[src/rtl/reg_bank_arbiter_pkg.sv]
// Shared types and defaults for the two-requester register-bank arbiter.
package reg_bank_arbiter_pkg;

  localparam int unsigned DataWDefault    = 32;
  localparam int unsigned BurstMaxDefault = 4;
  localparam int unsigned CntW            = 4;

  typedef enum logic [1:0] {
    StIdle   = 2'b00,
    StGrant0 = 2'b01,
    StGrant1 = 2'b10
  } state_e;

  typedef logic [CntW-1:0] cnt_t;

  // Burst count never exceeds max, so a lone requester cannot wrap it.
  function automatic cnt_t cnt_sat_inc(input cnt_t cnt, input cnt_t max);
    return (cnt >= max) ? max : cnt + cnt_t'(1);
  endfunction

endpackage

[src/rtl/reg_bank_arbiter_if.sv]
// Request/grant/data bundle between the two masters and the arbiter.
interface reg_bank_arbiter_if
  import reg_bank_arbiter_pkg::*;
#(
  parameter int unsigned DATA_W = DataWDefault
);

  logic              req0;
  logic              wr0;
  logic [1:0]        addr0;
  logic [DATA_W-1:0] wdata0;
  logic              req1;
  logic              wr1;
  logic [1:0]        addr1;
  logic [DATA_W-1:0] wdata1;
  logic              gnt0;
  logic              gnt1;
  logic              ack0;
  logic              ack1;
  logic [DATA_W-1:0] rdata;

  modport master (
    output req0, wr0, addr0, wdata0,
    output req1, wr1, addr1, wdata1,
    input  gnt0, gnt1, ack0, ack1, rdata
  );

  modport slave (
    input  req0, wr0, addr0, wdata0,
    input  req1, wr1, addr1, wdata1,
    output gnt0, gnt1, ack0, ack1, rdata
  );

endinterface

[src/rtl/reg_bank4.sv]
// Four-entry register file: one synchronous write port, one combinational read port.
module reg_bank4 #(
  parameter int unsigned DATA_W = 32
) (
  input  logic              clk_i,
  input  logic              rst_ni,
  input  logic              we_i,
  input  logic [1:0]        waddr_i,
  input  logic [DATA_W-1:0] wdata_i,
  input  logic [1:0]        raddr_i,
  output logic [DATA_W-1:0] rq_o
);

  logic [DATA_W-1:0] regs_q [4];
  logic [DATA_W-1:0] regs_d [4];

  always_comb begin
    regs_d = regs_q;
    if (we_i) begin
      regs_d[waddr_i] = wdata_i;
    end
  end

  always_ff @(posedge clk_i) begin
    if (!rst_ni) begin
      for (int i = 0; i < 4; i++) begin
        regs_q[i] <= '0;
      end
    end else begin
      regs_q <= regs_d;
    end
  end

  assign rq_o = regs_q[raddr_i];

endmodule

[src/rtl/reg_bank_arbiter.sv]
// Round-robin, burst-limited arbiter giving two masters access to a shared four-register bank.
module reg_bank_arbiter
  import reg_bank_arbiter_pkg::*;
#(
  parameter int unsigned DATA_W    = DataWDefault,
  parameter int unsigned BURST_MAX = BurstMaxDefault
) (
  input logic              clk,
  input logic              reset_n,
  reg_bank_arbiter_if.slave bus
);

  localparam cnt_t BurstMaxC = cnt_t'(BURST_MAX);

  state_e            state_q, state_d;
  logic              ptr_q, ptr_d;      // 0: M0 wins a tie from idle, 1: M1 wins
  cnt_t              cnt_q, cnt_d;
  logic              ack0_q, ack0_d;
  logic              ack1_q, ack1_d;
  logic [DATA_W-1:0] rdata_q, rdata_d;

  logic              sel_m1;
  logic              cur_req;
  logic              oth_req;
  logic              cur_wr;
  logic [1:0]        cur_addr;
  logic [DATA_W-1:0] cur_wdata;
  logic [DATA_W-1:0] rq;
  logic              bank_we;
  cnt_t              cnt_inc;

  // Only the granted side's inputs reach the bank.
  always_comb begin
    sel_m1    = (state_q == StGrant1);
    cur_req   = sel_m1 ? bus.req1   : bus.req0;
    oth_req   = sel_m1 ? bus.req0   : bus.req1;
    cur_wr    = sel_m1 ? bus.wr1    : bus.wr0;
    cur_addr  = sel_m1 ? bus.addr1  : bus.addr0;
    cur_wdata = sel_m1 ? bus.wdata1 : bus.wdata0;
  end

  always_comb begin
    state_d = state_q;
    ptr_d   = ptr_q;
    cnt_d   = cnt_q;
    ack0_d  = 1'b0;
    ack1_d  = 1'b0;
    rdata_d = rdata_q;
    bank_we = 1'b0;
    cnt_inc = cnt_sat_inc(cnt_q, BurstMaxC);

    unique case (state_q)
      StIdle: begin
        if (bus.req0 && bus.req1) begin
          state_d = ptr_q ? StGrant1 : StGrant0;
        end else if (bus.req0) begin
          state_d = StGrant0;
        end else if (bus.req1) begin
          state_d = StGrant1;
        end
      end
      StGrant0, StGrant1: begin
        if (!cur_req) begin
          state_d = StIdle;
          ptr_d   = ~sel_m1;
          cnt_d   = '0;
        end else begin
          bank_we = cur_wr;
          if (!cur_wr) begin
            rdata_d = rq;
          end
          ack0_d = ~sel_m1;
          ack1_d = sel_m1;
          // Hand over straight to the waiting side once the burst limit is hit.
          if (oth_req && (cnt_inc == BurstMaxC)) begin
            state_d = sel_m1 ? StGrant0 : StGrant1;
            ptr_d   = sel_m1;
            cnt_d   = '0;
          end else begin
            cnt_d = cnt_inc;
          end
        end
      end
      default: begin
        state_d = StIdle;
      end
    endcase
  end

  always_ff @(posedge clk) begin
    if (!reset_n) begin
      state_q <= StIdle;
      ptr_q   <= 1'b0;
      cnt_q   <= '0;
      ack0_q  <= 1'b0;
      ack1_q  <= 1'b0;
      rdata_q <= '0;
    end else begin
      state_q <= state_d;
      ptr_q   <= ptr_d;
      cnt_q   <= cnt_d;
      ack0_q  <= ack0_d;
      ack1_q  <= ack1_d;
      rdata_q <= rdata_d;
    end
  end

  reg_bank4 #(
    .DATA_W (DATA_W)
  ) u_bank (
    .clk_i   (clk),
    .rst_ni  (reset_n),
    .we_i    (bank_we),
    .waddr_i (cur_addr),
    .wdata_i (cur_wdata),
    .raddr_i (cur_addr),
    .rq_o    (rq)
  );

  assign bus.gnt0  = (state_q == StGrant0);
  assign bus.gnt1  = (state_q == StGrant1);
  assign bus.ack0  = ack0_q;
  assign bus.ack1  = ack1_q;
  assign bus.rdata = rdata_q;

endmodule

[src/flat_wrapper.sv]
// flat-port wrapper written by rule: the top's interface ports become plain ports
module reg_bank_arbiter_flat import reg_bank_arbiter_pkg::*;
#(
  parameter int unsigned DATA_W    = DataWDefault,
  parameter int unsigned BURST_MAX = BurstMaxDefault
)
  (clk, reset_n, bus_req0, bus_wr0, bus_addr0, bus_wdata0, bus_req1, bus_wr1, bus_addr1, bus_wdata1, bus_gnt0, bus_gnt1, bus_ack0, bus_ack1, bus_rdata);
  reg_bank_arbiter_if #(.DATA_W(DATA_W)) bus_i ();
  input logic clk;
  input logic reset_n;
  input wire logic [$bits(bus_i.req0)-1:0] bus_req0;
  input wire logic [$bits(bus_i.wr0)-1:0] bus_wr0;
  input wire logic [$bits(bus_i.addr0)-1:0] bus_addr0;
  input wire logic [$bits(bus_i.wdata0)-1:0] bus_wdata0;
  input wire logic [$bits(bus_i.req1)-1:0] bus_req1;
  input wire logic [$bits(bus_i.wr1)-1:0] bus_wr1;
  input wire logic [$bits(bus_i.addr1)-1:0] bus_addr1;
  input wire logic [$bits(bus_i.wdata1)-1:0] bus_wdata1;
  output wire logic [$bits(bus_i.gnt0)-1:0] bus_gnt0;
  output wire logic [$bits(bus_i.gnt1)-1:0] bus_gnt1;
  output wire logic [$bits(bus_i.ack0)-1:0] bus_ack0;
  output wire logic [$bits(bus_i.ack1)-1:0] bus_ack1;
  output wire logic [$bits(bus_i.rdata)-1:0] bus_rdata;
  assign bus_i.req0 = bus_req0;
  assign bus_i.wr0 = bus_wr0;
  assign bus_i.addr0 = bus_addr0;
  assign bus_i.wdata0 = bus_wdata0;
  assign bus_i.req1 = bus_req1;
  assign bus_i.wr1 = bus_wr1;
  assign bus_i.addr1 = bus_addr1;
  assign bus_i.wdata1 = bus_wdata1;
  assign bus_gnt0 = bus_i.gnt0;
  assign bus_gnt1 = bus_i.gnt1;
  assign bus_ack0 = bus_i.ack0;
  assign bus_ack1 = bus_i.ack1;
  assign bus_rdata = bus_i.rdata;
  reg_bank_arbiter #(.DATA_W(DATA_W), .BURST_MAX(BURST_MAX)) u_core (.clk(clk), .reset_n(reset_n), .bus(bus_i));
endmodule
[config.mk]
export PLATFORM = asap7
export DESIGN_NAME = reg_bank_arbiter_flat
export DESIGN_NICKNAME = d
export VERILOG_FILES = /design/src/rtl/reg_bank_arbiter_pkg.sv /design/src/rtl/reg_bank_arbiter_if.sv /design/src/rtl/reg_bank4.sv /design/src/rtl/reg_bank_arbiter.sv /design/src/flat_wrapper.sv
export SDC_FILE = /design/constraint.sdc
export NUM_CORES = 1
export LEC_CHECK = 0
export ABC_CLOCK_PERIOD_IN_PS = 240
export BUFFER_PORTS_ARGS = -buffer_cell BUFx2_ASAP7_75t_R
export CAP_MARGIN = 0
export CORE_MARGIN = 1.5
export CORE_UTILIZATION = 53
export CORNER = TC
export CTS_CLUSTER_DIAMETER = 25
export DETAILED_ROUTE_END_ITERATION = 16
export HOLD_SLACK_MARGIN = 5.0
export PLACE_DENSITY = 0.78
export SYNTH_ARGS = -nofsm -noshare
export SYNTH_HDL_FRONTEND = slang
export SYNTH_SLANG_ARGS = --single-unit
[constraint.sdc]
# times in ps, capacitances in fF
create_clock -name clk -period 240 [get_ports clk]
set_input_delay 24 -clock clk [delete_from_list [all_inputs] [get_ports clk]]
set_output_delay 24 -clock clk [all_outputs]
set_load 10 [all_outputs]
==> metrics.yaml, run 1 <==
grt:
  grt_max_degree: 55
  first_global_vias: 7519
  grt_overflow: 0
  grt_pass1_wl_mm: 3.85
  grt_use_total_pct: 9.19
die:
  fp-row-count: 54
  die_height_um: 17.8
  core_area_um2: 215
  io-pin-count: 110
  dieWidth_um: 17.8
  initial_utilization_pct: 53.8
  die-area_um2: 316
logic_synthesis:
  synth_top_area_share_pct: 42.3
  synth_xor_area_share_pct: 0
  synth_compound_area_share_pct: 35.0
  synth_area_per_cell_um2: 0.144
  synth_cells: 801
  synth_nets: 875
  synth_fa_ha_area_share_pct: 0
  ys_warn_count: 1
  synth_area_leader_cell: "DFFHQNx1"
  yosysSeqAreaShare_pct: 42.3
  synth_cell_types: 24
  ys_seq_elements: 168
  synth-simple-area-share_pct: 14.7
  netlist_top_cells_area: "DFFHQNx1 42%, OA211x2 13%, NAND2x1 10%"
  synth_comb_area_leader: "compound AO/OA/AOI/OAI gates"
  netlist_area_um2: 116
cells_and_area:
  final_common_cell: "DFFHQNx1"
  drive_gt1_share_pct: 46.2
  area_delta_synth_final_pct: 24.9
  fin_nets: 1055
  stdcell_count: 1102
  fillCellCount: 913
  final_cell_mix: "168 x DFFHQNx1, 147 x BUFx2, 132 x OA211x2"
  final_util_pct: 67.3
  diodes: 0
place:
  dp_hpwl_mm: 1.58
  numPortBuffers: 109
  place_congestion: 0.534
  dp_cells: 994
timing:
  slew_headroom_pct: 63.1
  drv_slew: 0
  worstMarginPinSlew_ps: 118
  skew_ps: 5.72
  setup_viol: 164
  finalHoldViolCount: 0
  setup_ws_ps: -55.2
  holdWs_ps: 8.79
  finalSetupTns_ps: -7728
  period_minus_slack_ps: 295
  rsz0062_at_grt: "true"
  fmax_mhz: 3390
  finalCritPeriodShare_pct: 123
setup_path:
  reg2regPathDepth: 8
  crit_type: "reg -> reg"
  ff2ff_setup_slack_ps: -55
  end_kind: "register"
  required_ps: 317
  r2r_start: "u_core.state_q[1]$_SDFFE_PN0P_"
  reg2reg_to: "u_core.u_bank.regs_q[13]$_SDFFE_PN0P_"
  crit_path_frequent_cell: "BUFx6f"
  arrival_ps: 372
  critPathLaunchType: "register"
  path_cells: "BUFx3 -> AND2x2 -> AO32x2 -> OAI21x1 -> BUFx6f -> BUFx6f -> NAND2x1 -> OA211x2"
  max_stage_delay_ps: 65
  crit_path_max_fanout: 12
  critPathSlowestCell: "DFFHQNx1"
routing:
  m2_length_um: 991
  dr.first_iter.drc_count: 216
  m3_length_mm: 1.31
  dr_wl_m4_um: 332
  dr.pass1.iters: 4
  wirelength_mm: 2.71
  viasPerCell: 7.95
  vias: 8759
  wl_per_cell_um: 2.46
  drc: 0
  drt.antenna.violating_nets: 0
clock_tree:
  clk_path_buf_depth: 2
  h-tree-depth: 4
  clock_sinks: 168
  cts_inserted_buffers: 17
  insertion_delay_ps: 86
  clkTransAtPathRegs_ps: 17
  cts_tree: "built"
  cts_root_buf: "BUFx4"
power_and_ir_drop:
  peakVddDrop_mv: 5.83
  total_power_mw: 2.12
  powerDensity_nw_per_um2: 14700
  p_leak_nw: 152
run_status:
  run_status: "finished, violations left"
  violations: "negative setup slack"
worst_hold_path:
  holdPathEnd: "u_core.u_bank.regs_q[94]$_SDFFE_PN0P_"
  whs_path_depth: 4
  hp-class: "in -> reg"
  worstHoldStart: "bus_wdata1[30]"
run:
  maxCapViolations: 0
-- how the worst max path moves through the flow --
stage | from | to | slack (ps) | cells after the start
after floorplan | u_core.state_q[0]$_SDFFE_PN0P_ | u_core.u_bank.regs_q[108]$_SDFFE_PN0P_ | -31 | 8
after global placement | u_core.state_q[1]$_SDFFE_PN0P_ | u_core.u_bank.regs_q[81]$_SDFFE_PN0P_ | -42 | 6
after detailed placement | u_core.state_q[1]$_SDFFE_PN0P_ | u_core.u_bank.regs_q[75]$_SDFFE_PN0P_ | -47 | 6
after CTS | u_core.state_q[1]$_SDFFE_PN0P_ | u_core.u_bank.regs_q[7]$_SDFFE_PN0P_ | -42 | 7
after global routing | u_core.state_q[1]$_SDFFE_PN0P_ | u_core.u_bank.regs_q[121]$_SDFFE_PN0P_ | -60 | 7
final | u_core.state_q[1]$_SDFFE_PN0P_ | u_core.u_bank.regs_q[13]$_SDFFE_PN0P_ | -55 | 8
-- timing repair --
| action | 4_1_cts | 5_1_grt |
|---|---|---|
| pin swaps | 17 | 14 |
| hold endpoints to repair | 132 | 0 |
| endpoints found under the setup margin | 166 | 164 |
| hold buffers | 38 | 0 |
| cloned | 3 | 18 |
| setup buffers | 7 | 15 |
| gates resized for setup | 43 | 49 |
-- sequential cells by signal, summed over array words and instances, names as in the netlist --
register,cells
u_core.bus.ack1,1
u_core.bus.ack0,1
u_core.state_q,2
u_core.cnt_q,3
u_core.bus.rdata,32
u_core.u_bank.regs_q,128
u_core.ptr_q,1
-- routing by layer --
layer	global-route usage (%)	vias up	part of all wire, %
M7	0	-	0
M6	0	0	0
M5	2.38	0	2.7
M4	2.64	90	12
M3	18.3	664	48
M2	21.5	4747	37
M1	-	3258	-
-- where the power goes --
group / total (mW) / switching (mW) / internal [mW]
registers: 0.887 / 0.0198 / 0.867
logic: 0.308 / 0.171 / 0.137
clock network: 0.925 / 0.322 / 0.603
-- through the flow --
step           instance area (um2)  setup WS (ps)
2_1_floorplan                  116          -30.6
3_3_place_gp                   126          -41.5
3_5_place_dp                   126          -47.1
4_1_cts                        139          -42.3
5_1_grt                        145          -60.2
6_report                       145          -55.2
-- critical path: cells and delay by family, from the launching register on --
kind            cells  cell delay [ps]
compound gates      3               98
buf+inv             3               86
flops               1               65
simple gates        2               31
-- synth_stat cells (all sizes together) --
library cell,instances
INV,50
BUF,78
OA21,3
NOR2,5
AND3,41
OA211,132
AO33,1
OA31,32
DFFHQN,168
AO221,2
OAI22,64
AO21,38
NAND2,132
AND4,7
AOI21,32
OR3,4
OAI21,5
AND2,4
AO32,3
-- logic make-up after synthesis --
group | after synthesis
flip-flops | 168
AND/OR/NAND/NOR | 193
buffers and inverters | 128
AO/OA/AOI/OAI | 312
-- cell type report --
cell class / count / area [um2] / area share [%]
multi-input combinational: 505 / 58.0 / 40.1
sequential: 168 / 49.0 / 33.9
timing repair buffer: 239 / 24.8 / 17.2
clock buffer: 30 / 6.85 / 4.74
tap: 108 / 3.15 / 2.18
inverter: 50 / 2.35 / 1.62
clock inverter: 2 / 0.394 / 0.272
No activity file was read; power rests on OpenSTA's default activity.
==> run 2, diff against run 1 <==
--- a/config.mk
+++ b/config.mk
@@ -6,7 +6,7 @@
 export NUM_CORES = 1
 export LEC_CHECK = 0
 export ABC_CLOCK_PERIOD_IN_PS = 240
-export BUFFER_PORTS_ARGS = -buffer_cell BUFx2_ASAP7_75t_R
+export BUFFER_PORTS_ARGS = -buffer_cell BUFx4_ASAP7_75t_R
 export CAP_MARGIN = 0
 export CORE_MARGIN = 1.5
 export CORE_UTILIZATION = 53
==> run 2 against run 1 <==
Net effect: the flow still finishes with violations (negative setup slack); utilization up 2.5 points; cell count down 0.18%; die area unchanged; combinational power up 6%; highest routed layer unchanged.
==> metrics.yaml, run 2 (synthesized netlist as in run 1, its figures left out) <==
place:
  place_congestion: 0.551  # was 0.534
  numPortBuffers: 109  # unchanged
  dp_hpwl_mm: 1.57  # was 1.58 mm
  dp_cells: 995  # was 994
power_and_ir_drop:
  seqPwrFrac_pct: 45.0  # was 41.8%
  powerDensity_nw_per_um2: 13200  # was 14700 nW/um2
  p_int_mw: 1.44  # was 1.61 mW
  p_leak_nw: 165  # was 152 nW
  swShare_pct: 26.9  # was 24.2%
  switchingPower_mw: 0.531  # was 0.512 mW
  peakVddDrop_mv: 5.72  # was 5.83 mV
  total_power_mw: 1.97  # was 2.12 mW
  clkPwrFrac_pct: 38.5  # was 43.6%
  comb_power_share_pct: 16.5  # was 14.5%
cells_and_area:
  area_delta_synth_final_pct: 29.6  # was 24.9%
  drive_gt1_share_pct: 50.5  # was 46.2%
  largest_reg_flops: 128  # unchanged
  fillCellCount: 889  # was 913
  stdcell_count: 1100  # was 1102
  diodes: 0  # unchanged
  fin_nets: 1053  # was 1055
  final_cell_mix: "168 x DFFHQNx1, 132 x OA211x2, 108 x BUFx4"  # was 168 x DFFHQNx1, 147 x BUFx2, 132 x OA211x2
  final_common_cell: "DFFHQNx1"  # unchanged
  top_register: "u_core.u_bank.regs_q"  # unchanged
timing:
  worstMarginPinSlew_ps: 140  # was 118 ps
  drv_slew: 0  # unchanged
  setup_viol: 166  # was 164
  fmax_mhz: 3310  # was 3390 MHz
  rsz0062_at_grt: "true"  # unchanged
  finalHoldViolCount: 0  # unchanged
  period_minus_slack_ps: 302  # was 295 ps
  setup_ws_ps: -62.5  # was -55.2 ps
  slew_headroom_pct: 56.3  # was 63.1%
  skew_ps: 6.60  # was 5.72 ps
  finalCritPeriodShare_pct: 126  # was 123%
routing:
  dr.pass1.iters: 4  # unchanged
  viasPerCell: 7.93  # was 7.95
  drc: 0  # unchanged
  wl_per_cell_um: 2.57  # was 2.46 um
  dr_wl_m4_um: 326  # was 332 um
  dr.first_iter.drc_count: 212  # was 216
  m2_length_mm: 1.00  # was 991 um
  vias: 8728  # was 8759
  drt.antenna.violating_nets: 0  # unchanged
  m3_length_mm: 1.42  # was 1.31 mm
  wirelength_mm: 2.83  # was 2.71 mm
setup_path:
  crit_path_max_fanout: 21  # was 12
  required_ps: 312  # was 317 ps
  arrival_ps: 374  # was 372 ps
  reg2reg_to: "u_core.bus.rdata[17]$_SDFFE_PN0P_"  # was u_core.u_bank.regs_q[13]$_SDFFE_PN0P_
  crit_type: "reg -> reg"  # unchanged
  cp.buffers_inverters: 3  # unchanged
  r2r_start: "u_core.state_q[1]$_SDFFE_PN0P_"  # unchanged
  critPathLaunchType: "register"  # unchanged
  ff2ff_setup_slack_ps: -62  # was -55 ps
  critPathSlowestCell: "DFFHQNx1"  # unchanged
  reg2regPathDepth: 7  # was 8
  max_stage_delay_ps: 64  # was 65 ps
  path_cells: "BUFx3 -> BUFx6f -> OR3x1 -> AO221x2 -> BUFx24 -> AOI21x1 -> OA31x2"  # was BUFx3 -> AND2x2 -> AO32x2 -> OAI21x1 -> BUFx6f -> BUFx6f -> NAND2x1 -> OA211x2
  cp_top_family: "compound AO/OA/AOI/OAI gates"  # unchanged
  end_kind: "register"  # unchanged
grt:
  grt-busiest-layer: "M2"  # unchanged
  m4_usage_pct: 2.93  # was 2.64%
  grt_use_total_pct: 10.3  # was 9.19%
  grt_max_degree: 138  # was 55
  grt_pass1_wl_mm: 4.23  # was 3.85 mm
  use_m2_pct: 24.2  # was 21.5%
  grtUsagem3_pct: 20.8  # was 18.3%
  grt_overflow: 0  # unchanged
  first_global_vias: 7904  # was 7519
die:
  initial_utilization_pct: 53.8  # unchanged
  die-area_um2: 316  # unchanged
  dieWidth_um: 17.8  # unchanged
  io-pin-count: 110  # unchanged
  fp-row-count: 54  # unchanged
  core_area_um2: 215  # unchanged
  die_height_um: 17.8  # unchanged
run:
  maxCapViolations: 0  # unchanged
worst_hold_path:
  hp-class: "in -> reg"  # unchanged
  holdPathEnd: "u_core.u_bank.regs_q[82]$_SDFFE_PN0P_"  # was u_core.u_bank.regs_q[94]$_SDFFE_PN0P_
  worstHoldStart: "bus_wdata0[18]"  # was bus_wdata1[30]
  whs_path_depth: 3  # was 4
run_status:
  run_status: "finished, violations left"  # unchanged
  violations: "negative setup slack"  # unchanged
clock_tree:
  cts_tree: "built"  # unchanged
  clk_path_buf_depth: 2  # unchanged
  clkTransAtPathRegs_ps: 17  # about the same
  h-tree-depth: 4  # unchanged
  cts_root_buf: "BUFx4"  # unchanged
  insertion_delay_ps: 89  # was 86 ps
  cts_inserted_buffers: 17  # unchanged
  clock_sinks: 168  # unchanged
==> run 2: cell count changes in the layout (fill, tap and decap cells not counted), sizes merged <==
cell	change
INV	+9
BUF	-11
==> run 2: final cells by class <==
class                   instances  area, um2  area share (%)
clock buffers                  21       4.56            3.04
flip-flops and latches        168       49.0            32.7
multi-input cells             505       60.5            40.4
well taps                     108       3.15            2.10
repair buffers                237       29.1            19.4
clock inverters                11       1.18           0.788
inverters                      50       2.35            1.57
==> run 2: repair_timing <==
item                                    4_1_cts  5_1_grt
hold buffers                                 15       14
gates resized for setup                     130       38
endpoints found under the setup margin      167      166
setup buffers                                20        3
gates cloned                                 23        3
hold endpoints to repair                     35       40
pin swaps                                    23       10
==> run 2: tightest hold or removal path, cell delays in order <==
cell	delay [ps]
BUFx4	22
AO21x1	28
OA211x2	34
==> run 2: how the worst max path moves through the flow <==
| stage | to | cells after the start | from |
|---|---|---|---|
| floorplan | u_core.u_bank.regs_q[108]$_SDFFE_PN0P_ | 8 | u_core.state_q[0]$_SDFFE_PN0P_ |
| global placement | u_core.u_bank.regs_q[27]$_SDFFE_PN0P_ | 6 | u_core.state_q[1]$_SDFFE_PN0P_ |
| detailed placement | u_core.u_bank.regs_q[27]$_SDFFE_PN0P_ | 6 | u_core.state_q[1]$_SDFFE_PN0P_ |
| CTS | u_core.u_bank.regs_q[123]$_SDFFE_PN0P_ | 8 | u_core.state_q[1]$_SDFFE_PN0P_ |
| global route | u_core.bus.rdata[17]$_SDFFE_PN0P_ | 7 | u_core.state_q[1]$_SDFFE_PN0P_ |
| finish | u_core.bus.rdata[17]$_SDFFE_PN0P_ | 7 | u_core.state_q[1]$_SDFFE_PN0P_ |
==> run 2: through the flow <==
stage | hold WS (ps) | cell area, um2 | worst slack, ps | setup TNS (ps) | util, %
after CTS | 5.28 | 147 | -44.9 | -6225 | 68.2
after global routing | 4.92 | 150 | -66.1 | -8453 | 69.7
final | 8.39 | 150 | -62.5 | -7508 | 69.7
after global placement | 73.4 | 130 | -38.1 | -5444 | 60.5
after floorplan | 49.5 | 116 | -30.6 | -4630 | -
after detailed placement | 74.1 | 130 | -41.5 | -5967 | 60.5
==> run 2: power groups by stage <==
stage | logic, mW | clock network [mW] | registers, mW
4_1_cts | 0.313 | 0.757 | 0.888
2_1_floorplan | 0.200 | 0 | 0.912
5_1_grt | 0.337 | 0.783 | 0.888
3_5_place_dp | 0.282 | 0 | 0.915
3_3_place_gp | 0.280 | 0 | 0.915
6_report | 0.326 | 0.760 | 0.888
==> run 2: metal layers <==
layer | up-vias | part of all wire, %
M7 | - | 0
M4 | 87 | 12
M2 | 4769 | 35
M3 | 618 | 50
M5 | 0 | 2.7
M6 | 0 | 0
M1 | 3254 | -
==> run 3, diff against run 2 <==
--- a/config.mk
+++ b/config.mk
@@ -15,6 +15,7 @@
 export DETAILED_ROUTE_END_ITERATION = 16
 export HOLD_SLACK_MARGIN = 5.0
 export PLACE_DENSITY = 0.78
+export SKIP_LAST_GASP = 1
 export SYNTH_ARGS = -nofsm -noshare
 export SYNTH_HDL_FRONTEND = slang
 export SYNTH_SLANG_ARGS = --single-unit
==> run 3 against run 2 <==
Net effect: the flow still finishes with violations (negative setup slack); global-route usage fell by 0.088 points; utilization about the same; power about the same; maximum frequency increased by 2.1%; non-clock buffer count down 3; flip-flop and latch count stayed put; cell count down 0.27%; wire length is 0.35% lower; largest cell class unchanged; highest routed layer unchanged.
==> metrics.yaml, run 3 (synthesized netlist as in run 1, its figures left out) <==
cells_and_area:
  fin_nets: 1050  # was 1053
  final_cell_mix: "168 x DFFHQNx1, 132 x OA211x2, 109 x BUFx4"  # was 168 x DFFHQNx1, 132 x OA211x2, 108 x BUFx4
  drive_gt1_share_pct: 50.8  # was 50.5%
  final_common_cell: "DFFHQNx1"  # unchanged
  top_register: "u_core.u_bank.regs_q"  # unchanged
  area_delta_synth_final_pct: 29.6  # about the same
  largest_reg_flops: 128  # unchanged
  final_area_um2: 150  # about the same
  diodes: 0  # unchanged
  stdcell_count: 1097  # was 1100
timing:
  fmax_mhz: 3380  # was 3310 MHz
  slew_headroom_pct: 56.3  # about the same
  finalCritPeriodShare_pct: 123  # was 126%
  rsz0062_at_grt: "true"  # unchanged
  period_minus_slack_ps: 296  # was 302 ps
  setup_viol: 166  # unchanged
  worstMarginPinSlew_ps: 140  # about the same
  skew_ps: 6.28  # was 6.60 ps
  setup_ws_ps: -56.2  # was -62.5 ps
  drv_slew: 0  # unchanged
  finalHoldViolCount: 0  # unchanged
worst_hold_path:
  hp-class: "in -> reg"  # unchanged
routing:
  dr.pass1.iters: 4  # unchanged
  wl_per_cell_um: 2.57  # about the same
  drc: 0  # unchanged
  vias: 8792  # was 8728
  viasPerCell: 8.01  # was 7.93
  m3_length_mm: 1.41  # was 1.42 mm
  dr_wl_m4_um: 348  # was 326 um
  highest_layer: "M5"  # unchanged
  drt.antenna.violating_nets: 0  # unchanged
  m2_length_um: 992  # was 1.00 mm
  wirelength_mm: 2.82  # was 2.83 mm
  dr.first_iter.drc_count: 195  # was 212
power_and_ir_drop:
  powerDensity_nw_per_um2: 13200  # about the same
  p_leak_nw: 165  # about the same
  peakVddDrop_mv: 6.44  # was 5.72 mV
place:
  post_dp_cell_area_um2: 130  # unchanged
  numPortBuffers: 109  # unchanged
  place_congestion: 0.551  # unchanged
  dp_hpwl_mm: 1.57  # unchanged
  dp_cells: 995  # unchanged
setup_path:
  end_kind: "register"  # unchanged
  arrival_ps: 367  # was 374 ps
  crit_path_max_fanout: 21  # unchanged
  required_ps: 311  # was 312 ps
  ff2ff_setup_slack_ps: -56  # was -62 ps
  critPathLaunchType: "register"  # unchanged
  crit_type: "reg -> reg"  # unchanged
clock_tree:
  cts_root_buf: "BUFx4"  # unchanged
  clkTransAtPathRegs_ps: 17  # about the same
  cts_inserted_buffers: 17  # unchanged
  cts_tree: "built"  # unchanged
  h-tree-depth: 4  # unchanged
  insertion_delay_ps: 86  # was 89 ps
  clock_sinks: 168  # unchanged
  clk_path_buf_depth: 2  # unchanged
die:
  initial_utilization_pct: 53.8  # unchanged
  io-pin-count: 110  # unchanged
  die_height_um: 17.8  # unchanged
  dieWidth_um: 17.8  # unchanged
  core_area_um2: 215  # unchanged
  die-area_um2: 316  # unchanged
  fp-row-count: 54  # unchanged
run_status:
  violations: "negative setup slack"  # unchanged
  run_status: "finished, violations left"  # unchanged
grt:
  grt_use_total_pct: 10.2  # was 10.3%
  first_global_vias: 7914  # was 7904
  grt_max_degree: 138  # unchanged
  grt_overflow: 0  # unchanged
  grt_pass1_wl_mm: 4.21  # was 4.23 mm
run:
  maxCapViolations: 0  # unchanged
run 3: stage by stage:
stage,setup WS [ps],util [%],TNS [ps],hold WS (ps),total power [mW]
finish,-56.2,69.8,-7437,7.47,1.97
global route,-62.7,69.8,-8471,4.64,2.01
CTS,-45.8,68.2,-6240,5.28,1.96
detailed placement,-41.5,60.5,-5967,74.1,1.20
global placement,-38.1,60.5,-5444,73.4,1.20
floorplan,-30.6,-,-4630,49.5,1.11
run 3: worst paths after layout:
path,startpoint,to,depth (start not counted)
worst max register to register,u_core.state_q[1]$_SDFFE_PN0P_,u_core.bus.rdata[13]$_SDFFE_PN0P_,7
worst min register to register,u_core.u_bank.regs_q[28]$_SDFFE_PN0P_,u_core.bus.rdata[28]$_SDFFE_PN0P_,2
worst min-delay path,bus_wdata0[6],u_core.u_bank.regs_q[6]$_SDFFE_PN0P_,3
worst max-delay path,u_core.state_q[1]$_SDFFE_PN0P_,u_core.bus.rdata[13]$_SDFFE_PN0P_,7
run 3: final cells by class:
type,count,area (um2)
clock buffer,21,4.56
inverter,50,2.35
clock inverter,11,1.18
timing repair buffer,234,29.0
fill,876,65.0
multi-input combinational,505,60.8
tap,108,3.15
sequential,168,49.0
run 3: critical path: stages, from the launching register on:
cell and delay [ps]:
DFFHQNx1 64, BUFx3 29, BUFx6f 17, OR3x1 30
AO221x2 44, BUFx24 33, AOI21x1 18, OA31x2 30
run 3: timing repair:
item,4_1_cts,5_1_grt
cloned,23,4
setup endpoints to repair,167,166
hold buffers,15,9
setup buffers,20,4
hold endpoints to repair,35,24
pin swaps,22,2
resized for setup,129,42
run 3: layer usage:
layer	track usage (%)	vias to the layer above
M1	-	3248
M2	24.1	4791
M3	20.5	661
M4	2.65	92
M5	2.58	0
M6	0	0
M7	0	-
run 3: power by group:
group | internal [mW] | switching [mW]
Clock | 0.422 | 0.338
Sequential | 0.866 | 0.0216
Combinational | 0.155 | 0.171
Total | 1.44 | 0.531
